`config.mk`:
```
export PLATFORM = asap7
export DESIGN_NAME = seq_booth_mult
export DESIGN_NICKNAME = d
export VERILOG_FILES = /design/src/rtl/mult_pkg.sv /design/src/rtl/booth_step.sv /design/src/rtl/seq_booth_mult.sv
export SDC_FILE = /design/constraint.sdc
export NUM_CORES = 1
export LEC_CHECK = 0
export ABC_AREA = 1
export BUFFER_PORTS_ARGS = -buffer_cell BUFx2_ASAP7_75t_R
export CAP_MARGIN = 30
export CORE_MARGIN = 1.5
export CORE_UTILIZATION = 40
export CORNER = BC
export DETAILED_ROUTE_END_ITERATION = 6
export GPL_TIMING_DRIVEN = 0
export MAX_ROUTING_LAYER = M5
export PLACE_DENSITY_LB_ADDON = 0.12
export SLEW_MARGIN = 20
export SYNTH_ARGS = -nofsm -noshare
export SYNTH_HDL_FRONTEND = slang
export SYNTH_SLANG_ARGS = --single-unit
```
`constraint.sdc`:
```
# times in ps, capacitances in fF
create_clock -name clk -period 270 [get_ports clk]
set_input_delay 54 -clock clk [delete_from_list [all_inputs] [get_ports clk]]
set_output_delay 54 -clock clk [all_outputs]
set_load 2 [all_outputs]
```
`src/rtl/mult_pkg.sv`:
```
// Shared arithmetic-datapath constants: operand width default, multiplier FSM
// encodings and the radix-2 Booth recoding helper.
package mult_pkg;

    localparam int DEFAULT_WIDTH = 4;

    localparam logic [1:0] ST_IDLE = 2'd0;
    localparam logic [1:0] ST_RUN  = 2'd1;
    localparam logic [1:0] ST_DONE = 2'd2;

    localparam logic [1:0] BOOTH_NOP = 2'd0;
    localparam logic [1:0] BOOTH_ADD = 2'd1;
    localparam logic [1:0] BOOTH_SUB = 2'd2;

    // Radix-2 Booth recoding of the current multiplier bit and the bit shifted out before it.
    function automatic logic [1:0] booth_op(input logic q0, input logic q_1);
        case ({q0, q_1})
            2'b01:   return BOOTH_ADD;
            2'b10:   return BOOTH_SUB;
            default: return BOOTH_NOP;
        endcase
    endfunction

endpackage

```
`src/rtl/booth_step.sv`:
```
// One combinational radix-2 Booth step: conditional add/subtract of M into A,
// followed by an arithmetic right shift of {A,Q,q_1}.
module booth_step
    import mult_pkg::*;
#(
    parameter int WIDTH = DEFAULT_WIDTH
) (
    input  logic [WIDTH:0]   acc_in,
    input  logic [WIDTH-1:0] q_in,
    input  logic             q_1_in,
    input  logic [WIDTH:0]   m,
    output logic [WIDTH:0]   acc_out,
    output logic [WIDTH-1:0] q_out,
    output logic             q_1_out
);

    logic [WIDTH:0] sum;

    always_comb begin
        sum = acc_in;
        case (booth_op(q_in[0], q_1_in))
            BOOTH_ADD: sum = acc_in + m;
            BOOTH_SUB: sum = acc_in - m;
            default:   sum = acc_in;
        endcase
        // A is one bit wider than the operands, so its MSB is the true sign to replicate.
        acc_out = {sum[WIDTH], sum[WIDTH:1]};
        q_out   = {sum[0], q_in[WIDTH-1:1]};
        q_1_out = q_in[0];
    end

endmodule

```
`src/rtl/seq_booth_mult.sv`:
```
// Iterative signed multiplier: one radix-2 Booth step per clock, valid/ready on
// both sides, full-width 2*WIDTH signed product.
module seq_booth_mult
    import mult_pkg::*;
#(
    parameter int WIDTH = DEFAULT_WIDTH
) (
    input  logic                 clk,
    input  logic                 rst,
    input  logic                 in_valid,
    output logic                 in_ready,
    input  logic [WIDTH-1:0]     a,
    input  logic [WIDTH-1:0]     b,
    output logic                 out_valid,
    input  logic                 out_ready,
    output logic [2*WIDTH-1:0]   product
);

    localparam int              CNT_W    = $clog2(WIDTH);
    localparam logic [CNT_W-1:0] LAST_CNT = CNT_W'(WIDTH - 1);

    logic [1:0]           state_q,   state_d;
    logic [WIDTH:0]       acc_q,     acc_d;
    logic [WIDTH:0]       m_q,       m_d;
    logic [WIDTH-1:0]     q_q,       q_d;
    logic                 q_1_q,     q_1_d;
    logic [CNT_W-1:0]     cnt_q,     cnt_d;
    logic [2*WIDTH-1:0]   product_q, product_d;

    logic [WIDTH:0]       acc_step;
    logic [WIDTH-1:0]     q_step;
    logic                 q_1_step;

    booth_step #(
        .WIDTH (WIDTH)
    ) u_step (
        .acc_in  (acc_q),
        .q_in    (q_q),
        .q_1_in  (q_1_q),
        .m       (m_q),
        .acc_out (acc_step),
        .q_out   (q_step),
        .q_1_out (q_1_step)
    );

    always_comb begin
        state_d   = state_q;
        acc_d     = acc_q;
        m_d       = m_q;
        q_d       = q_q;
        q_1_d     = q_1_q;
        cnt_d     = cnt_q;
        product_d = product_q;
        case (state_q)
            ST_IDLE: begin
                if (in_valid) begin
                    m_d     = {a[WIDTH-1], a};
                    q_d     = b;
                    q_1_d   = 1'b0;
                    acc_d   = '0;
                    cnt_d   = '0;
                    state_d = ST_RUN;
                end
            end
            ST_RUN: begin
                acc_d = acc_step;
                q_d   = q_step;
                q_1_d = q_1_step;
                cnt_d = cnt_q + CNT_W'(1);
                // Capture the product on the final step so it is valid on entry to DONE.
                if (cnt_q == LAST_CNT) begin
                    product_d = {acc_step[WIDTH-1:0], q_step};
                    state_d   = ST_DONE;
                end
            end
            ST_DONE: begin
                if (out_ready) begin
                    state_d = ST_IDLE;
                end
            end
            default: state_d = ST_IDLE;
        endcase
    end

    always_ff @(posedge clk) begin
        if (rst) begin
            state_q   <= ST_IDLE;
            acc_q     <= '0;
            m_q       <= '0;
            q_q       <= '0;
            q_1_q     <= 1'b0;
            cnt_q     <= '0;
            product_q <= '0;
        end else begin
            state_q   <= state_d;
            acc_q     <= acc_d;
            m_q       <= m_d;
            q_q       <= q_d;
            q_1_q     <= q_1_d;
            cnt_q     <= cnt_d;
            product_q <= product_d;
        end
    end

    assign in_ready  = (state_q == ST_IDLE);
    assign out_valid = (state_q == ST_DONE);
    assign product   = product_q;

endmodule
```
`asap7_excerpts/config.mk`:
```
# From asap7/config.mk (excerpt)
# A value set with ?= is a default, which the design's own settings replace.
export DONT_USE_CELLS          = *x1p*_ASAP7* *xp*_ASAP7*
export DONT_USE_CELLS          += SDF* ICG*
export IO_PLACER_H             ?= M4
export IO_PLACER_V             ?= M5
export MIN_ROUTING_LAYER       ?= M2
export MIN_CLK_ROUTING_LAYER   ?= M4
export MAX_ROUTING_LAYER       ?= M7
```
`asap7_excerpts/tech.lef`:
```
# From asap7/lef/asap7_tech_1x_201209.lef (excerpt)
LAYER M1
  TYPE ROUTING ;
  DIRECTION VERTICAL ;
  PITCH 0.036 ;
  WIDTH 0.018 ;
END M1
LAYER M2
  TYPE ROUTING ;
  DIRECTION HORIZONTAL ;
  WIDTH 0.018 ;
  PITCH 0.045 0.036 ;
END M2
LAYER M3
  TYPE ROUTING ;
  DIRECTION VERTICAL ;
  PITCH 0.036 ;
  WIDTH 0.018 ;
END M3
LAYER M4
  TYPE ROUTING ;
  DIRECTION HORIZONTAL ;
  PITCH 0.048 ;
  WIDTH 0.024 ;
END M4
LAYER M5
  TYPE ROUTING ;
  DIRECTION VERTICAL ;
  PITCH 0.048 ;
  WIDTH 0.024 ;
END M5
LAYER M6
  TYPE ROUTING ;
  DIRECTION HORIZONTAL ;
  PITCH 0.064 ;
  WIDTH 0.032 ;
END M6
LAYER M7
  TYPE ROUTING ;
  DIRECTION VERTICAL ;
  PITCH 0.064 ;
  WIDTH 0.032 ;
  TYPE ROUTING ;
  DIRECTION VERTICAL ;
END M7
# From asap7/lef/asap7sc7p5t_28_R_1x_220121a.lef (excerpt)
SITE asap7sc7p5t
  CLASS CORE ;
  SIZE 0.054 BY 0.270 ;
END asap7sc7p5t
```
`asap7_excerpts/setRC.tcl`:
```
# From asap7/setRC.tcl (excerpt)
# kohm/um and fF/um, for estimates until the routed wires are extracted.
set_layer_rc -layer M2 -resistance 4.62311E-02 -capacitance 1.84542E-01
set_layer_rc -layer M3 -resistance 3.63251E-02 -capacitance 1.53955E-01
set_layer_rc -layer M4 -resistance 2.03083E-02 -capacitance 1.89434E-01
set_layer_rc -layer M5 -resistance 1.93005E-02 -capacitance 1.71593E-01
set_layer_rc -layer M6 -resistance 1.18619E-02 -capacitance 1.76146E-01
set_layer_rc -layer M7 -resistance 1.25311E-02 -capacitance 1.47030E-01
set_wire_rc -signal -resistance 3.23151E-02 -capacitance 1.73323E-01
set_wire_rc -clock -resistance 5.13971E-02 -capacitance 1.44549E-01
```
`asap7_excerpts/cells.lib`:
```
/* Parts of the Liberty data used for synthesis and timing (excerpt, values as in the source). It
   holds, for a selection of cell families, the type with the most instances after synthesis of the
   first run. It also covers part of the worst setup path after layout of the first run. Delay
   tables are given for some arcs of that path. Further tables are examples, with their first few
   index points only. All files have the units and conditions of the first. Other cells, attributes
   and tables are omitted. */
/* asap7/lib/NLDM/asap7sc7p5t_INVBUF_RVT_FF_nldm_220122.lib.gz */
library (asap7sc7p5t_INVBUF_RVT_FF_nldm_211120) {
  delay_model : table_lookup;
  capacitive_load_unit (1,ff);
  leakage_power_unit : "1pW";
  time_unit : "1ps";
  voltage_unit : "1V";
  nom_temperature : 0;
  nom_voltage : 0.77;
  operating_conditions (PVT_0P77V_0C) {
    process : 1;
    temperature : 0;
    voltage : 0.77;
  }
  cell (INVx1_ASAP7_75t_R) {
    area : 0.04374;
    leakage_power () {
      value : 32.6162;
    }
    pin (Y) {
      direction : output;
      function : "!A";
      max_capacitance : 46.08;
    }
    pin (A) {
      direction : input;
      capacitance : 0.683716;
    }
  }
}
/* asap7/lib/NLDM/asap7sc7p5t_OA_RVT_FF_nldm_211120.lib.gz */
library (asap7sc7p5t_OA_RVT_FF_nldm_211120) {
  lu_table_template (delay_template_7x7_x1) {
    variable_1 : input_net_transition;
    variable_2 : total_output_net_capacitance;
  }
  cell (OA21x2_ASAP7_75t_R) {
    area : 0.10206;
    leakage_power () {
      value : 118.393;
    }
    pin (Y) {
      direction : output;
      function : "(A1 * B) + (A2 * B)";
      max_capacitance : 92.16;
    }
    pin (A1) {
      direction : input;
      capacitance : 0.618357;
    }
    pin (A2) {
      direction : input;
      capacitance : 0.64849;
    }
    pin (B) {
      direction : input;
      capacitance : 0.636321;
    }
  }
  cell (OAI21x1_ASAP7_75t_R) {
    area : 0.11664;
    pin (Y) {
      direction : output;
      function : "(!A1 * !A2) + (!B)";
      max_capacitance : 46.08;
      timing () {
        related_pin : "A2";
        timing_sense : negative_unate;
        timing_type : combinational;
        cell_fall (delay_template_7x7_x1) {
          index_1 ("5, 10, 20, 40, 80, 160, 320");
          index_2 ("0.72, 1.44, 2.88, 5.76, 11.52, 23.04, 46.08");
          values ( \
            "6.1407, 7.62529, 10.5357, 16.291, 27.7669, 50.6991, 96.5487", \
            "7.03989, 8.62288, 11.5487, 17.3292, 28.7951, 51.7664, 97.5718", \
            "8.36556, 10.1542, 13.3661, 19.3591, 30.8321, 53.7934, 99.5353", \
            "10.1684, 12.3779, 16.1787, 22.8269, 34.9538, 57.8568, 103.512", \
            "12.2802, 15.118, 19.957, 28.0669, 41.8763, 65.9036, 111.606", \
            "14.4928, 18.3007, 24.6923, 35.2034, 52.0272, 79.6169, 127.832", \
            "16.2646, 21.3055, 29.7408, 43.5864, 65.4117, 99.0525, 155.253" \
          );
        }
      }
    }
    pin (A1) {
      direction : input;
      capacitance : 1.23921;
    }
    pin (A2) {
      direction : input;
      capacitance : 1.07892;
    }
    pin (B) {
      direction : input;
      capacitance : 1.37889;
    }
  }
}
/* asap7/lib/NLDM/asap7sc7p5t_SIMPLE_RVT_FF_nldm_211120.lib.gz */
library (asap7sc7p5t_SIMPLE_RVT_FF_nldm_250407) {
  lu_table_template (delay_template_7x7) {
    variable_1 : input_net_transition;
    variable_2 : total_output_net_capacitance;
  }
  cell (NAND2x1_ASAP7_75t_R) {
    area : 0.08748;
    cell_leakage_power : 73.0228;
    leakage_power () {
      value : 73.0228;
    }
    pin (Y) {
      direction : output;
      function : "(!A) + (!B)";
      max_capacitance : 46.08;
    }
    pin (A) {
      direction : input;
      capacitance : 1.07898;
    }
    pin (B) {
      direction : input;
      capacitance : 1.08055;
    }
  }
  cell (XOR2x2_ASAP7_75t_R) {
    area : 0.16038;
    pin (Y) {
      direction : output;
      function : "(A * !B) + (!A * B)";
      max_capacitance : 92.16;
      timing () {
        related_pin : "A";
        timing_sense : non_unate;
        timing_type : combinational;
        cell_rise (delay_template_7x7) {
          index_1 ("5, 10, 20, 40, 80, 160, 320");
          index_2 ("1.44, 2.88, 5.76, 11.52, 23.04, 46.08, 92.16");
          values ( \
            "23.4709, 26.0977, 30.5693, 38.6187, 54.0005, 84.4399, 145.205", \
            "24.9618, 27.5928, 32.0635, 40.1134, 55.4939, 85.9426, 146.701", \
            "27.5547, 30.1879, 34.6614, 42.7134, 58.1006, 88.5449, 149.304", \
            "31.3886, 34.001, 38.463, 46.5056, 61.9142, 92.3565, 153.093", \
            "37.0121, 39.6316, 44.0942, 52.1406, 67.5065, 97.9539, 158.701", \
            "45.4209, 48.0438, 52.5235, 60.5976, 75.9754, 106.402, 167.142", \
            "58.165, 60.816, 65.3113, 73.4073, 88.825, 119.302, 180.009" \
          );
        }
      }
    }
    pin (A) {
      direction : input;
      capacitance : 0.995826;
    }
    pin (B) {
      direction : input;
      capacitance : 1.08174;
    }
  }
}
/* asap7/lib/NLDM/asap7sc7p5t_SEQ_RVT_FF_nldm_220123.lib */
library (asap7sc7p5t_SEQ_RVT_FF_nldm_220123) {
  lu_table_template (delay_template_7x7) {
    variable_1 : input_net_transition;
    variable_2 : total_output_net_capacitance;
  }
  power_lut_template (passive_power_template_7x1) {
    variable_1 : input_transition_time;
  }
  cell (DFFHQNx1_ASAP7_75t_R) {
    area : 0.2916;
    leakage_power () {
      value : 150.698;
    }
    pin (QN) {
      direction : output;
      function : "IQN";
      max_capacitance : 46.08;
    }
    pin (CLK) {
      direction : input;
      capacitance : 0.52201;
      internal_power () {
        when : "(!D * !QN)";
        fall_power (passive_power_template_7x1) {
          index_1 ("5, 10, 20");
          values ( \
            "0.729938, 0.724046, 0.718802" \
          );
        }
      }
    }
    pin (D) {
      direction : input;
      capacitance : 0.62135;
    }
    ff (IQN,IQNN) {
      clocked_on : "CLK";
      next_state : "!D";
    }
  }
  cell (DFFHQNx2_ASAP7_75t_R) {
    area : 0.30618;
    pin (QN) {
      direction : output;
      function : "IQN";
      max_capacitance : 92.16;
      timing () {
        related_pin : "CLK";
        timing_sense : non_unate;
        timing_type : rising_edge;
        cell_fall (delay_template_7x7) {
          index_1 ("5, 10, 20, 40, 80, 160, 320");
          index_2 ("1.44, 2.88, 5.76, 11.52, 23.04, 46.08, 92.16");
          values ( \
            "39.9083, 43.9944, 50.5164, 60.307, 76.102, 104.324, 158.391", \
            "41.4538, 45.5373, 52.0612, 61.8517, 77.669, 105.848, 159.919", \
            "44.188, 48.2708, 54.794, 64.5851, 80.403, 108.583, 162.654", \
            "48.1432, 52.2227, 58.7419, 68.5314, 84.3531, 112.534, 166.609", \
            "53.3144, 57.3981, 63.9267, 73.7042, 89.5405, 117.754, 171.809", \
            "59.9845, 64.0592, 70.5744, 80.354, 96.1821, 124.364, 178.501", \
            "68.22, 72.2877, 78.7983, 88.5969, 104.403, 132.608, 186.727" \
          );
        }
      }
    }
    pin (CLK) {
      direction : input;
      capacitance : 0.521959;
    }
    pin (D) {
      direction : input;
      capacitance : 0.621553;
    }
    ff (IQN,IQNN) {
      clocked_on : "CLK";
      next_state : "!D";
    }
  }
}
```
Word level (Yosys, flattened, before mapping)
Cells that the tools add are included.
{ "word_totals": {"word_cells": 40, "in_bits": 12, "reg_bits": 26, "output_inout_bits": 10} }
{ "op_classes": {"n_addsub": 3, "n_eq_ne": 10, "n_reduce_logical": 6, "muxes": 14} }
{ "ops": {"columns": ["cell", "n"], "rows": [
  ["5-bit one-hot mux with 2 select lines", 2],
  ["2-bit == test (second input constant)", 4],
  ["2-bit two-way mux", 4],
  ["2-bit one-hot mux with 2 select lines", 2],
  ["4-bit one-hot mux with 2 select lines", 1],
  ["2-bit by 1-bit == test with 1-bit output (second input constant)", 3],
  ["2-bit one-hot mux with 3 select lines", 1],
  ["2-bit AND reduction", 3],
  ["5-bit adder", 1],
  ["5-bit two-way mux", 1],
  ["5-bit subtractor", 1],
  ["4-bit two-way mux", 1],
  ["2-bit != test (second input constant)", 2],
  ["3-bit AND reduction", 1],
  ["2-bit by 1-bit adder with 2-bit output (second input constant)", 1],
  ["2-bit zero test", 1],
  ["2-bit by 1-bit != test with 1-bit output (second input constant)", 1],
  ["1-bit one-hot mux with 2 select lines", 1],
  ["2-bit nonzero test", 1],
  ["1-bit two-way mux", 1]
]} }

Longest topological paths before layout
Gate-level depths: netlist of the first run.
{ "depth": {"depth_word": 5, "mapped_depth": 13, "depth_no_buf": 13} }

Cells and area by module
Synthesis of the first run repeated with hierarchy kept, for this count alone.
{ "unflattened": {"cells_unflattened": 215, "area_unflattened_um2": 25.515} }
{ "by_module_without_submodules": {"columns": ["module", "cells_each", "area_each_um2", "seq_area_each_um2", "n_inst"], "rows": [
  ["seq_booth_mult", 159, 19.683, 7.582, 1],
  ["booth_step", 56, 5.832, 0.000, 1]
]} }

Worst setup path after synthesis of the first run
OpenSTA, ideal clock, no wires.
{ "synth_timing": {"path_kind": "flip-flop to flip-flop", "startpoint": "reg q_q[0]", "endpoint": "reg product_q[6], in the netlist product[6]", "arrival_ps": 239.2, "path_stages_with_launch": 12, "t_required_ps": 255.0, "synth_period_minus_slack_ps": 254.3, "n_path_buf": 0, "setup_time_ps": 15.0, "setup_slack_ps": 15.7, "path_cell_list": "DFFHQNx1 > INVx4 > NAND2x2 > NAND2x1 > XOR2x2 > FAx1 > FAx1 > INVx1 > AO21x1 > AND3x2 > XOR2x1 > OA21x2"} }
{ "synth_via": {"elab_chain_cells": 4} }
{ "synth_lines": {"columns": ["item", "line", "rtl"], "rows": [
  ["start: declaration", "seq_booth_mult.sv:25", "logic [WIDTH-1:0] q_q, q_d;"],
  ["start signal: assignment", "seq_booth_mult.sv:98", "q_q <= q_d;"],
  ["2-bit == test / 2-bit by 1-bit == test with 1-bit output (equally long branches)", "mult_pkg.sv:17", "case ({q0, q_1})"],
  ["2-bit one-hot mux with 2 select lines (*)", "mult_pkg.sv:17", null],
  ["2-bit == test / 2-bit by 1-bit == test with 1-bit output (equally long branches)", "booth_step.sv:21", "case (booth_op(q_in[0], q_1_in))"],
  ["5-bit one-hot mux with 2 select lines (*)", "booth_step.sv:21", null],
  ["end signal: assignment", "seq_booth_mult.sv:101", "product_q <= product_d;"],
  ["end: declaration", "seq_booth_mult.sv:28", "logic [2*WIDTH-1:0] product_q, product_d;"]
]} }
Every way passes the cells marked *; elsewhere a longest branch is shown, timed or not.
A chain may end at the register's enable or synchronous reset.

Worst setup path after layout of the first run
{ "layout_timing": {"startpoint": "reg q_q[0]", "endpoint": "reg acc_q[3]"} }
{ "layout_via": {"elab_chain_cells": 5} }
{ "layout_lines": {"columns": ["item", "line", "rtl"], "rows": [
  ["2-bit == test / 2-bit by 1-bit == test with 1-bit output (equally long branches)", "mult_pkg.sv:17", null],
  ["2-bit one-hot mux with 2 select lines (*)", "mult_pkg.sv:17", null],
  ["2-bit == test / 2-bit by 1-bit == test with 1-bit output (equally long branches)", "booth_step.sv:21", null],
  ["5-bit one-hot mux with 2 select lines (*)", "booth_step.sv:21", null],
  ["5-bit one-hot mux with 2 select lines (*)", "seq_booth_mult.sv:54", "case (state_q)"],
  ["end signal: assignment", "seq_booth_mult.sv:88", "acc_q <= '0;"],
  ["end signal: assignment", "seq_booth_mult.sv:96", "acc_q <= acc_d;"],
  ["end: declaration", "seq_booth_mult.sv:23", "logic [WIDTH:0] acc_q, acc_d;"]
]} }
Marks and branches as above.

Use of the excerpt's cells after synthesis of the first run
{ "synth_cells_by_type": {"columns": ["lib_cell", "n", "area_um2"], "rows": [
  ["INVx1", 36, 1.575],
  ["DFFHQNx1", 25, 7.290],
  ["NAND2x1", 19, 1.662],
  ["OA21x2", 18, 1.837],
  ["OAI21x1", 7, 0.816],
  ["XOR2x2", 2, 0.321],
  ["other types (19)", 73, 7.888],
  ["total", 180, 21.389]
]} }

Cell delays on the worst setup path of the routed design of the first run
Extracted parasitics: loads include the wires, and delays are computed at the effective capacitance, not at the whole load.
{ "layout_launch": {"path_kind": "flip-flop to flip-flop", "launch_clk_at_ps": 35.1} }
{ "layout_path_arcs": {"columns": ["lib_cell", "pins", "edges", "wire_delay_in_ps", "input_slew_ps", "fanout", "output_load_fF", "cell_delay_ps", "out_arrival_ps"], "rows": [
  ["DFFHQNx2", "CLK -> QN", "rise -> fall", 0.0, 28.5, 3, 4.97, 54.5, 89.7],
  ["INVx4", "A -> Y", "fall -> rise", 0.3, 27.7, 3, 3.56, 10.1, 100.1],
  ["NAND2x2", "B -> Y", "rise -> fall", 0.2, 12.3, 6, 8.56, 14.4, 114.7],
  ["NAND2x1", "B -> Y", "fall -> rise", 0.2, 26.5, 1, 0.95, 12.1, 127.0],
  ["XOR2x2", "A -> Y", "rise -> rise", 0.1, 14.3, 1, 2.27, 27.5, 154.5],
  ["FAx1", "A -> CON", "rise -> fall", 0.2, 11.6, 2, 2.58, 20.3, 175.1],
  ["BUFx3", "A -> Y", "fall -> fall", 0.2, 35.1, 2, 1.85, 20.8, 196.0],
  ["AND2x2", "B -> Y", "fall -> fall", 0.1, 7.6, 2, 2.05, 15.7, 211.8],
  ["INVx1", "A -> Y", "fall -> rise", 0.1, 9.7, 1, 1.27, 8.1, 220.0],
  ["AOI21x1", "A1 -> Y", "rise -> fall", 0.1, 10.4, 2, 2.35, 11.1, 231.3],
  ["NAND2x1", "B -> Y", "fall -> rise", 0.1, 15.8, 1, 1.47, 11.7, 243.1],
  ["NAND3x1", "B -> Y", "rise -> fall", 0.1, 15.6, 1, 1.28, 9.4, 252.6],
  ["AOI21x1", "A2 -> Y", "fall -> rise", 0.1, 12.5, 2, 2.64, 14.2, 266.9],
  ["OAI21x1", "A2 -> Y", "rise -> fall", 0.3, 23.3, 1, 1.13, 9.7, 276.9],
  ["AOI21x1", "A2 -> Y", "fall -> rise", 0.1, 14.0, 1, 0.68, 9.4, 286.4]
]} }
{ "layout_path_end": {"arrival_ps": 286.4, "t_required_ps": 299.0, "setup_slack_ps": 12.6} }

==> results of run 1 <==
-- critical path: stages (launching register included) --
cell and delay, ps:
DFFHQNx2_ASAP7_75t_R 55, INVx4_ASAP7_75t_R 10, NAND2x2_ASAP7_75t_R 14, NAND2x1_ASAP7_75t_R 12
XOR2x2_ASAP7_75t_R 28, FAx1_ASAP7_75t_R 20, BUFx3_ASAP7_75t_R 21, AND2x2_ASAP7_75t_R 16
INVx1_ASAP7_75t_R 8, AOI21x1_ASAP7_75t_R 11, NAND2x1_ASAP7_75t_R 12, NAND3x1_ASAP7_75t_R 9
AOI21x1_ASAP7_75t_R 14, OAI21x1_ASAP7_75t_R 10, AOI21x1_ASAP7_75t_R 9
-- sequential cells by signal (all words and copies together) (netlist names) --
register and count:
q_1_q 1, state_q 2, cnt_q 2, m_q 4, q_q 4, product 8
acc_q 4
-- what timing repair did --
action                     4_1_cts  5_1_grt
hold endpoints to repair         0        0
setup buffers                    0        1
resized for setup                0        2
setup endpoints to repair        0        2
-- cell usage in the layout (no fill, tap or decap) --
| cell | n |
|---|---|
| OAI21x1_ASAP7_75t_R | 7 |
| NOR2x1_ASAP7_75t_R | 10 |
| AND2x2_ASAP7_75t_R | 11 |
| INVx2_ASAP7_75t_R | 1 |
| NAND2x1_ASAP7_75t_R | 19 |
| NOR2x2_ASAP7_75t_R | 1 |
| AO32x1_ASAP7_75t_R | 3 |
| INVx1_ASAP7_75t_R | 36 |
| XOR2x2_ASAP7_75t_R | 2 |
| XOR2x1_ASAP7_75t_R | 1 |
| FAx1_ASAP7_75t_R | 2 |
| INVx4_ASAP7_75t_R | 1 |
| XNOR2x2_ASAP7_75t_R | 1 |
| BUFx2_ASAP7_75t_R | 27 |
| AO22x1_ASAP7_75t_R | 2 |
| AO21x1_ASAP7_75t_R | 10 |
| DFFHQNx2_ASAP7_75t_R | 2 |
| OA211x2_ASAP7_75t_R | 7 |
| BUFx3_ASAP7_75t_R | 2 |
| NAND2x2_ASAP7_75t_R | 1 |
| NAND3x1_ASAP7_75t_R | 6 |
| AND3x1_ASAP7_75t_R | 3 |
| AOI21x1_ASAP7_75t_R | 8 |
| AND3x2_ASAP7_75t_R | 1 |
| OA21x2_ASAP7_75t_R | 18 |
| DFFHQNx1_ASAP7_75t_R | 23 |
-- final cells by class --
| cell class | count | area [um2] |
|---|---|---|
| fill | 288 | 26.40 |
| inverter | 38 | 1.720 |
| tap | 52 | 1.516 |
| multi-input combinational | 113 | 12.07 |
| timing repair buffer | 21 | 1.545 |
| sequential | 25 | 7.319 |
| buffer | 4 | 0.3062 |
| clock buffer | 4 | 0.2916 |
-- final timing paths --
check        startpoint    endpoint  slack, ps
max              q_q[0]    acc_q[3]         13
min                 rst    acc_q[2]         30
max reg2reg      q_q[0]    acc_q[3]         13
min reg2reg  product[3]  product[3]         47
-- through the flow --
stage          power (uW)  utilization  instances
2_1_floorplan       250.8            -        180
3_3_place_gp        262.2       0.4761        252
3_5_place_dp        263.1       0.4761        252
4_1_cts             321.3       0.4818        256
5_1_grt             331.8       0.4840        257
6_report            320.6       0.4840        257
-- layer usage --
| metal | vias up | GRT usage |
|---|---|---|
| M7 | - | - |
| M6 | 0 | - |
| M5 | 0 | 0.01038 |
| M4 | 13 | 0.01749 |
| M3 | 45 | 0.08512 |
| M2 | 749 | 0.09868 |
| M1 | 622 | - |
-- power groups by stage --
stage                     registers [uW]  clock network, uW  logic, uW
after detailed placement             162                  0        101
after CTS                            157               63.3        101
after floorplan                      161                  0       89.8
after global routing                 157               66.8        108
after global placement               162                  0        100
final                                157               61.6        102
-- cell families (layout without fill, tap and decap cells) --
kind of cell    count (synthesis)  after routing  share of synthesized area
flops                          25             25                     0.3408
compound gates                 55             55                     0.2754
simple gates                   52             52                     0.2393
buf+inv                        42             67                    0.09475
fa+ha+maj                       2              2                    0.01909
xor+xnor                        4              4                    0.03067
==> load_flow_metrics.sql, run 1 <==
INSERT INTO impl_metrics (metric_group, metric, value, unit) VALUES
('placed_design', 'dp_hpwl', '304.1', 'um'),
('placed_design', 'setup_slack_after_placement', '2.480', 'ps'),
('clock_network', 'clockBufferDepth', '2', ''),
('global_routing', 'grt_overflow_total', '0', ''),
('sta', 'worstMarginPinSlew', '55.80', 'ps'),
('critical_path', 'cp_max_fo', '6', ''),
('sta', 'drv_slew', '0', ''),
('logic_synthesis', 'yosysMostFrequentCell', 'INVx1_ASAP7_75t_R', ''),
('sta', 'period_minus_ws_final', '257.4', 'ps'),
('logic_synthesis', 'synth.yosys.seq_area_share', '0.3408', ''),
('hold_path', 'hold_path_depth', '2', ''),
('logic_synthesis', 'yosysUniqueCellTypes', '25', ''),
('pwr', 'power_frac_clock', '0.192', ''),
('sta', 'layout_setup_ws', '12.56', 'ps'),
('placed_design', 'gp_congestion', '0.5129', ''),
('drt', 'viasPerCell', '5.560', ''),
('pwr', 'static-leakage-power', '0.01532', 'uW'),
('sta', 'fmax', '3.884', 'GHz'),
('drt', 'routed_wire_length_per_instance', '1.428', 'um'),
('pwr', 'p_sw_frac', '0.3310', ''),
('clock_network', 'tritoncts_buffers', '3', ''),
('die', 'dieHeight', '10.31', 'um'),
('sta', 'hold_viol_final', '0', ''),
('logic_synthesis', 'ys_seq_elements', '25', ''),
('pwr', 'sequential_group_share_of_total_power', '0.489', ''),
('sta', 'setup_viol_count_final', '0', ''),
('pwr', 'power_frac_comb', '0.319', ''),
('logic_synthesis', 'yosysWarningCount', '1', ''),
('sta', 'finalCritPeriodShare', '0.9535', ''),
('logic_synthesis', 'synth.top_cells.by_count', 'INVx1_ASAP7_75t_R (36), DFFHQNx1_ASAP7_75t_R (25), NAND2x1_ASAP7_75t_R (19)', ''),
('die', 'floorplan.initialDensity', '0.4179', ''),
('sta', 'rsz0062_at_grt', 'false', ''),
('logic_synthesis', 'ys_dominant_reg_cell', 'DFFHQNx1_ASAP7_75t_R', ''),
('drt', 'wl_m3', '169', 'um'),
('die', 'die-width', '10.31', 'um'),
('die', 'io-pin-count', '22', ''),
('pwr', 'ir_drop', '3139', 'uV'),
('clock_network', 'clk_latency', '37', 'ps'),
('drt', 'postRouteWirelength', '367', 'um'),
('logic_synthesis', 'post_synth.cell_area_avg', '0.1188', 'um2'),
('sta', 'totalNegativeSetupSlack', '0', 'ps'),
('layout', 'synthToLayoutAreaGrowth', '15.81', '%'),
('layout', 'fraction_of_final_layout_cells_with_drive_strength_greater_than_1', '0.3659', ''),
('critical_path', 'reg2reg_depth', '14', ''),
('drt', 'm4_wirelength', '18', 'um'),
('layout', 'postLayoutCellArea', '24.77', 'um2'),
('pwr', 'cellPowerDensity', '12940', 'mW/mm2'),
('drt', 'drcViolationCount', '0', ''),
('global_routing', 'grt_first_pass_wirelength', '619', 'um'),
('placed_design', 'port_buffers', '20', ''),
('die', 'fp.dieArea', '106.3', 'um2'),
('logic_synthesis', 'post_syn_area', '21.39', 'um2'),
('clock_network', 'cts_stage_hold_buffer_count', '0', ''),
('clock_network', 'clock-sinks', '25', ''),
('sta', 'timing.clock.skew', '4.196', 'ps'),
('critical_path', 'worst-endpoint-required', '299', 'ps'),
('critical_path', 'worst-endpoint-arrival', '286', 'ps'),
('logic_synthesis', 'syn-instance-count', '180', ''),
('placed_design', 'detailed_place.area', '24.36', 'um2'),
('global_routing', 'largest_net_degree_at_the_start_of_global_routing', '14', ''),
('clock_network', 'clk_tree_root_cell', 'BUFx2_ASAP7_75t_R', ''),
('die', 'core-area', '51.18', 'um2'),
('hold_path', 'hp-class', 'input port to flop', ''),
('clock_network', 'tritoncts', 'built', ''),
('logic_synthesis', 'async_flop_share', '0', ''),
('drt', 'dr.max_layer_used', 'M5', ''),
('critical_path', 'worstSetupPathType', 'flop to flop', ''),
('outcome', 'status', 'finished clean', ''),
('drt', 'first_iter_violations', '17', ''),
('clock_network', 'h-tree-depth', '1', ''),
('sta', 'relative_max_transition_margin', '0.8256', '');
(Power assumes the default switching activity.)
==> inputs of run 2 (changes only) <==
--- a/config.mk
+++ b/config.mk
@@ -8,6 +8,7 @@
 export ABC_AREA = 1
 export BUFFER_PORTS_ARGS = -buffer_cell BUFx2_ASAP7_75t_R
 export CAP_MARGIN = 30
+export CORE_ASPECT_RATIO = 0.75
 export CORE_MARGIN = 1.5
 export CORE_UTILIZATION = 40
 export CORNER = BC
@@ -15,6 +16,7 @@
 export GPL_TIMING_DRIVEN = 0
 export MAX_ROUTING_LAYER = M5
 export PLACE_DENSITY_LB_ADDON = 0.12
+export SKIP_LAST_GASP = 1
 export SLEW_MARGIN = 20
 export SYNTH_ARGS = -nofsm -noshare
 export SYNTH_HDL_FRONTEND = slang
==> constraint.sdc (replaced) <==
# times in ps, capacitances in fF
create_clock -name clk -period 270 [get_ports clk]
set_input_delay 13.5 -clock clk [delete_from_list [all_inputs] [get_ports clk]]
set_output_delay 13.5 -clock clk [all_outputs]
set_load 2 [all_outputs]
==> run 2 against run 1 <==
Register-to-register slack hardly changed. Via count is 9.4% higher. Cell count is 1.9% higher. Setup slack worse by 0.95 ps. First-iteration DRC count increased by 47%. Count of clock-buffer cells in the layout unchanged. Fmax fell by 0.37%. Routed wire length grew 7.1%. Critical endpoint is now acc_q[2].
==> load_flow_metrics.sql, run 2 (synthesis gave the netlist of run 1 again) <==
INSERT INTO impl_metrics (metric_group, metric, value, unit) VALUES
('outcome', 'status', 'finished clean', ''),
('die', 'core-area', '52.31', 'um2'),
('layout', 'antenna_cells', '0', ''),
('pwr', 'p_sw_frac', '0.3329', ''),
('die', 'dieHeight', '9.332', 'um'),
('sta', 'drv_slew', '0', ''),
('drt', 'wl_m3', '179', 'um'),
('global_routing', 'global_route.usage.total', '0.06058', ''),
('die', 'fp-row-count', '23', ''),
('run', 'max_capacitance_violation_count', '0', ''),
('pwr', 'power.internal', '216.8', 'uW'),
('layout', 'layout_commonest_cell', 'BUFx2_ASAP7_75t_R', ''),
('placed_design', 'port_buffers', '20', ''),
('sta', 'period_minus_ws_final', '258.4', 'ps'),
('die', 'io-pin-count', '22', ''),
('pwr', 'cellPowerDensity', '12790', 'mW/mm2'),
('sta', 'finalCritPeriodShare', '0.9570', ''),
('clock_network', 'clock-sinks', '25', ''),
('sta', 'hold_viol_final', '0', ''),
('sta', 'timing.clock.skew', '3.567', 'ps'),
('drt', 'wl_m2', '184', 'um'),
('clock_network', 'tritoncts_buffers', '3', ''),
('placed_design', 'gp_congestion', '0.5228', ''),
('layout', 'largest_reg_flops', '8', ''),
('pwr', 'sequential_group_share_of_total_power', '0.482', ''),
('layout', 'synthToLayoutAreaGrowth', '18.81', '%'),
('layout', 'postLayoutCellArea', '25.41', 'um2'),
('pwr', 'static-leakage-power', '0.01589', 'uW'),
('placed_design', 'place.detailed.instances', '246', ''),
('clock_network', 'clkSlewWorstSetupHoldPaths', '30', 'ps'),
('critical_path', 'worstSetupStartpointType', 'flop', ''),
('drt', 'routed_wire_length_per_instance', '1.500', 'um'),
('die', 'fp.dieArea', '106.8', 'um2'),
('critical_path', 'reg2reg_depth', '12', ''),
('layout', 'layout.core_utilization', '0.4858', ''),
('layout', 'final_cells', '262', ''),
('pwr', 'net-switching-power', '108.2', 'uW'),
('sta', 'worst_hold_slack', '0.6564', 'ps'),
('critical_path', 'crit_end', 'acc_q[2]', ''),
('sta', 'worstMarginPinSlew', '62.78', 'ps'),
('pwr', 'power_frac_clock', '0.191', ''),
('sta', 'fmax', '3.870', 'GHz'),
('drt', 'drcViolationCount', '0', ''),
('critical_path', 'cp_max_fo', '6', ''),
('drt', 'postRouteWirelength', '393', 'um'),
('global_routing', 'grt_first_pass_wirelength', '666', 'um'),
('sta', 'totalNegativeSetupSlack', '0', 'ps'),
('drt', 'first_iter_violations', '25', ''),
('drt', 'routed-via-count', '1563', ''),
('critical_path', 'worst-endpoint-required', '299', 'ps'),
('hold_path', 'hp-class', 'input port to flop', ''),
('sta', 'setup_viol_count_final', '0', ''),
('drt', 'drt_first_pass_iters', '2', ''),
('pwr', 'power_frac_comb', '0.327', ''),
('drt', 'viasPerCell', '5.966', ''),
('critical_path', 'reg2reg_setup_slack', '12', 'ps'),
('global_routing', 'grt_pass1_vias', '1540', ''),
('clock_network', 'clk_latency', '37', 'ps'),
('sta', 'rsz0062_at_grt', 'false', ''),
('global_routing', 'grt_overflow_total', '0', ''),
('drt', 'route.antenna.remaining_nets', '0', ''),
('pwr', 'ir_drop', '3803', 'uV'),
('placed_design', 'detailed_place.area', '24.19', 'um2'),
('global_routing', 'largest_net_degree_at_the_start_of_global_routing', '14', ''),
('critical_path', 'endpoint_kind', 'flop', ''),
('die', 'die-width', '11.44', 'um'),
('layout', 'finalNetCount', '231', ''),
('critical_path', 'crit_path_start', 'q_q[0]', ''),
('die', 'floorplan.initialDensity', '0.4089', ''),
('critical_path', 'worstSetupPathType', 'flop to flop', ''),
('critical_path', 'crit-reg2reg-launch', 'q_q[0]', ''),
('layout', 'most-common-layout-cells', 'BUFx2_ASAP7_75t_R (37), INVx1_ASAP7_75t_R (36), DFFHQNx1_ASAP7_75t_R (23), NAND2x1_ASAP7_75t_R (19), OA21x2_ASAP7_75t_R (18)', ''),
('clock_network', 'clk_tree_root_cell', 'BUFx2_ASAP7_75t_R', ''),
('placed_design', 'dp_hpwl', '321.2', 'um'),
('clock_network', 'h-tree-depth', '1', ''),
('clock_network', 'clockBufferDepth', '2', ''),
('sta', 'relative_max_transition_margin', '0.8038', ''),
('clock_network', 'tritoncts', 'built', ''),
('drt', 'm4_wirelength', '19', 'um'),
('critical_path', 'worst-endpoint-arrival', '287', 'ps'),
('critical_path', 'critical_path.reg2reg.endpoint', 'acc_q[2]', ''),
('layout', 'fraction_of_final_layout_cells_with_drive_strength_greater_than_1', '0.3981', '');
-- run 2: power groups by stage --
stage          registers (uW)  logic [uW]  clock network, uW
2_1_floorplan             161        89.8                  0
3_3_place_gp              162         100                  0
3_5_place_dp              162         102                  0
4_1_cts                   157         105               62.8
5_1_grt                   157         112               65.9
6_report                  157         106               62.0
-- run 2: repair_timing --
| item | 4_1_cts | 5_1_grt |
|---|---|---|
| hold buffers | 10 | 0 |
| hold endpoints to repair | 8 | 0 |
| gates resized for setup | 0 | 2 |
| setup buffers | 0 | 2 |
| endpoints found under the setup margin | 0 | 3 |
-- run 2: area by class of cell --
type / instances / area (um2)
fillers: 302 / 26.90
plain buffers: 4 / 0.3062
inverters: 38 / 1.720
multi-input cells: 113 / 12.07
clock buffers: 4 / 0.2916
flip-flops and latches: 25 / 7.319
well taps: 46 / 1.341
repair buffers: 32 / 2.362
-- run 2: stage by stage --
step	power (uW)	setup slack [ps]
3_3_place_gp	262.0	5.413
5_1_grt	335.0	0.7896
3_5_place_dp	263.5	4.305
4_1_cts	324.2	4.485
2_1_floorplan	250.8	15.74
6_report	325.0	11.61
-- run 2: metal layers --
layer	GRT usage	vias up	part of all wire
M7	-	-	0
M6	-	0	0
M5	0.008577	0	0.025
M4	0.01724	12	0.048
M3	0.09014	42	0.46
M2	0.1092	866	0.47
M1	-	643	-
-- run 2: worst min path at each step --
stage | cells past startpoint | from | end | slack [ps]
after floorplan | 1 | a[0] | m_q[0] | 19
after global placement | 2 | rst | acc_q[2] | 30
after detailed placement | 2 | rst | acc_q[3] | 30
after CTS | 4 | b[3] | q_q[3] | 0.1
after global routing | 4 | b[3] | q_q[3] | 0.5
final | 4 | b[3] | q_q[3] | 0.7
-- run 2: critical path: stages, from the launching register on --
cell	delay [ps]
DFFHQNx2_ASAP7_75t_R	53
INVx4_ASAP7_75t_R	10
NAND2x2_ASAP7_75t_R	14
NAND2x1_ASAP7_75t_R	12
XOR2x2_ASAP7_75t_R	23
FAx1_ASAP7_75t_R	33
FAx1_ASAP7_75t_R	23
INVx1_ASAP7_75t_R	10
AO21x1_ASAP7_75t_R	12
AND3x2_ASAP7_75t_R	22
XOR2x1_ASAP7_75t_R	18
NAND2x1_ASAP7_75t_R	9
AOI21x1_ASAP7_75t_R	9
==> inputs of run 3 (changes only) <==
--- a/config.mk
+++ b/config.mk
@@ -12,6 +12,7 @@
 export CORE_MARGIN = 1.5
 export CORE_UTILIZATION = 40
 export CORNER = BC
+export CTS_BUF_LIST = BUFx8_ASAP7_75t_R
 export DETAILED_ROUTE_END_ITERATION = 6
 export GPL_TIMING_DRIVEN = 0
 export MAX_ROUTING_LAYER = M5
==> run 3 against run 2 <==
Count of clock-buffer cells in the layout is 1 lower. Routed wire length down 0.76%. Die area did not move. Critical path depth stayed put. First-iteration DRC count shrank 20%. Core utilization fell by 0.50 points. Global-route usage down 0.051 points. Sequential share of layout area increased by 0.30 points. Clock skew fell by 1.7 ps. Critical path type unchanged.
==> load_flow_metrics.sql, run 3 (synthesis gave the netlist of run 1 again) <==
INSERT INTO impl_metrics (metric_group, metric, value, unit) VALUES
('sta', 'setup_viol_count_final', '0', ''),
('pwr', 'power.internal', '246.8', 'uW'),
('clock_network', 'clk_latency', '35', 'ps'),
('drt', 'first_iter_violations', '20', ''),
('layout', 'layout_commonest_cell', 'INVx1_ASAP7_75t_R', ''),
('die', 'floorplan.initialDensity', '0.4089', ''),
('hold_path', 'holdCritStartpoint', 'rst', ''),
('placed_design', 'gp_congestion', '0.5228', ''),
('critical_path', 'worst-endpoint-arrival', '284', 'ps'),
('clock_network', 'clk_tree_root_cell', 'BUFx8_ASAP7_75t_R', ''),
('global_routing', 'global_route.usage.total', '0.06007', ''),
('die', 'dieHeight', '9.332', 'um'),
('pwr', 'static-leakage-power', '0.01577', 'uW'),
('drt', 'routed-via-count', '1545', ''),
('sta', 'rsz0062_at_grt', 'false', ''),
('layout', 'most-common-layout-cells', 'INVx1_ASAP7_75t_R (37), BUFx2_ASAP7_75t_R (28), DFFHQNx1_ASAP7_75t_R (23), NAND2x1_ASAP7_75t_R (19), OA21x2_ASAP7_75t_R (18)', ''),
('run', 'max_capacitance_violation_count', '0', ''),
('layout', 'antenna_cells', '0', ''),
('layout', 'multiInputGateArea', '12.07', 'um2'),
('global_routing', 'grt_overflow_total', '0', ''),
('drt', 'route.antenna.remaining_nets', '0', ''),
('sta', 'period_minus_ws_final', '258.0', 'ps'),
('clock_network', 'tritoncts_buffers', '3', ''),
('pwr', 'p_sw_frac', '0.3054', ''),
('placed_design', 'dp_hpwl', '321.2', 'um'),
('sta', 'hold_viol_final', '0', ''),
('pwr', 'power_frac_comb', '0.289', ''),
('pwr', 'ir_drop', '4749', 'uV'),
('drt', 'viasPerCell', '6.059', ''),
('critical_path', 'cp_max_fo', '6', ''),
('die', 'die-width', '11.44', 'um'),
('critical_path', 'worstSetupPathType', 'flop to flop', ''),
('drt', 'drcViolationCount', '0', ''),
('drt', 'postRouteWirelength', '390', 'um'),
('layout', 'number_of_filler_instances_in_the_final_layout', '301', ''),
('die', 'io-pin-count', '22', ''),
('pwr', 'cellPowerDensity', '14130', 'mW/mm2'),
('die', 'fp.dieArea', '106.8', 'um2'),
('layout', 'largest_reg_flops', '8', ''),
('pwr', 'net-switching-power', '108.5', 'uW'),
('global_routing', 'grt_first_pass_wirelength', '660', 'um'),
('global_routing', 'largest_net_degree_at_the_start_of_global_routing', '14', ''),
('drt', 'routed_wire_length_per_instance', '1.529', 'um'),
('sta', 'totalNegativeSetupSlack', '0', 'ps'),
('critical_path', 'worst-endpoint-required', '296', 'ps'),
('pwr', 'finalPower', '355.3', 'uW'),
('clock_network', 'tritoncts', 'built', ''),
('critical_path', 'reg2reg_setup_slack', '12', 'ps'),
('layout', 'finalNetCount', '224', ''),
('hold_path', 'hp-class', 'input port to flop', ''),
('clock_network', 'clkSlewWorstSetupHoldPaths', '13', 'ps'),
('clock_network', 'clock-sinks', '25', ''),
('sta', 'relative_max_transition_margin', '0.8200', ''),
('critical_path', 'crit_path_start', 'q_q[0]', ''),
('layout', 'fraction_of_final_layout_cells_with_drive_strength_greater_than_1', '0.3732', ''),
('drt', 'drt_first_pass_iters', '2', ''),
('clock_network', 'h-tree-depth', '1', ''),
('sta', 'timing.clock.skew', '1.856', 'ps'),
('die', 'fp-row-count', '23', ''),
('layout', 'synthToLayoutAreaGrowth', '17.59', '%'),
('die', 'core-area', '52.31', 'um2'),
('clock_network', 'clockBufferDepth', '2', ''),
('global_routing', 'grt_pass1_vias', '1521', ''),
('pwr', 'sequential_group_share_of_total_power', '0.444', ''),
('layout', 'area.sequential', '7.319', 'um2'),
('sta', 'worstMarginPinSlew', '57.59', 'ps'),
('critical_path', 'worstSetupStartpointType', 'flop', ''),
('critical_path', 'endpoint_kind', 'flop', ''),
('sta', 'drv_slew', '0', ''),
('sta', 'finalCritPeriodShare', '0.9555', ''),
('outcome', 'status', 'finished clean', ''),
('critical_path', 'crit-reg2reg-launch', 'q_q[0]', ''),
('pwr', 'power_frac_clock', '0.266', ''),
('placed_design', 'port_buffers', '20', ''),
('sta', 'fmax', '3.876', 'GHz');
-- run 3: per-stage QoR --
stage | cell area (um2) | setup slack (ps) | hold slack [ps] | instances | util
2_1_floorplan | 21.39 | 15.74 | 19.07 | 180 | -
3_3_place_gp | 24.19 | 5.413 | 30.28 | 246 | 0.4624
3_5_place_dp | 24.19 | 4.305 | 29.95 | 246 | 0.4624
4_1_cts | 25.12 | 8.039 | 3.441 | 255 | 0.4802
5_1_grt | 25.15 | 0.3127 | 3.611 | 255 | 0.4808
6_report | 25.15 | 12.00 | 3.735 | 255 | 0.4808
-- run 3: timing repair --
item                                    CTS  global route
setup buffers                             0             0
resized for setup                         0             2
endpoints found under the setup margin    0             2
hold endpoints to repair                  6             0
hold buffers                              5             0
-- run 3: cell type report --
type	instances	share of cell area
Clock inverter	1	0.001739
Sequential cell	25	0.2910
Inverter	38	0.06841
Clock buffer	3	0.02087
Tap cell	46	0.05333
Buffer	4	0.01217
Timing Repair Buffer	25	0.07246
Multi-Input combinational cell	113	0.4800
-- run 3: path summary, 6_finish.rpt --
kind / to / cells past startpoint
hold reg to reg: product[0] / 2
setup / recovery: acc_q[2] / 12
setup reg to reg: acc_q[2] / 12
hold / removal: acc_q[2] / 3
-- run 3: per-layer routing --
layer | GRT usage | wire (um)
M7 | - | 0
M6 | - | 0
M5 | 0.008577 | 10
M4 | 0.01724 | 20
M3 | 0.09072 | 179
M2 | 0.1066 | 179
-- run 3: critical path, stage by stage, from the launching register on --
cell	delay, ps
DFFHQNx2_ASAP7_75t_R	51
INVx4_ASAP7_75t_R	10
NAND2x2_ASAP7_75t_R	14
NAND2x1_ASAP7_75t_R	12
XOR2x2_ASAP7_75t_R	23
FAx1_ASAP7_75t_R	31
FAx1_ASAP7_75t_R	26
INVx1_ASAP7_75t_R	11
AO21x1_ASAP7_75t_R	12
AND3x2_ASAP7_75t_R	22
XOR2x1_ASAP7_75t_R	18
NAND2x1_ASAP7_75t_R	9
AOI21x1_ASAP7_75t_R	9
-- run 3: power by group through the flow --
stage	registers, uW	logic [uW]	clock network (uW)
after floorplan	161	89.8	0
after global placement	162	100	0
after detailed placement	162	102	0
after CTS	158	103	96.1
after global routing	158	108	99.0
final	158	103	94.6
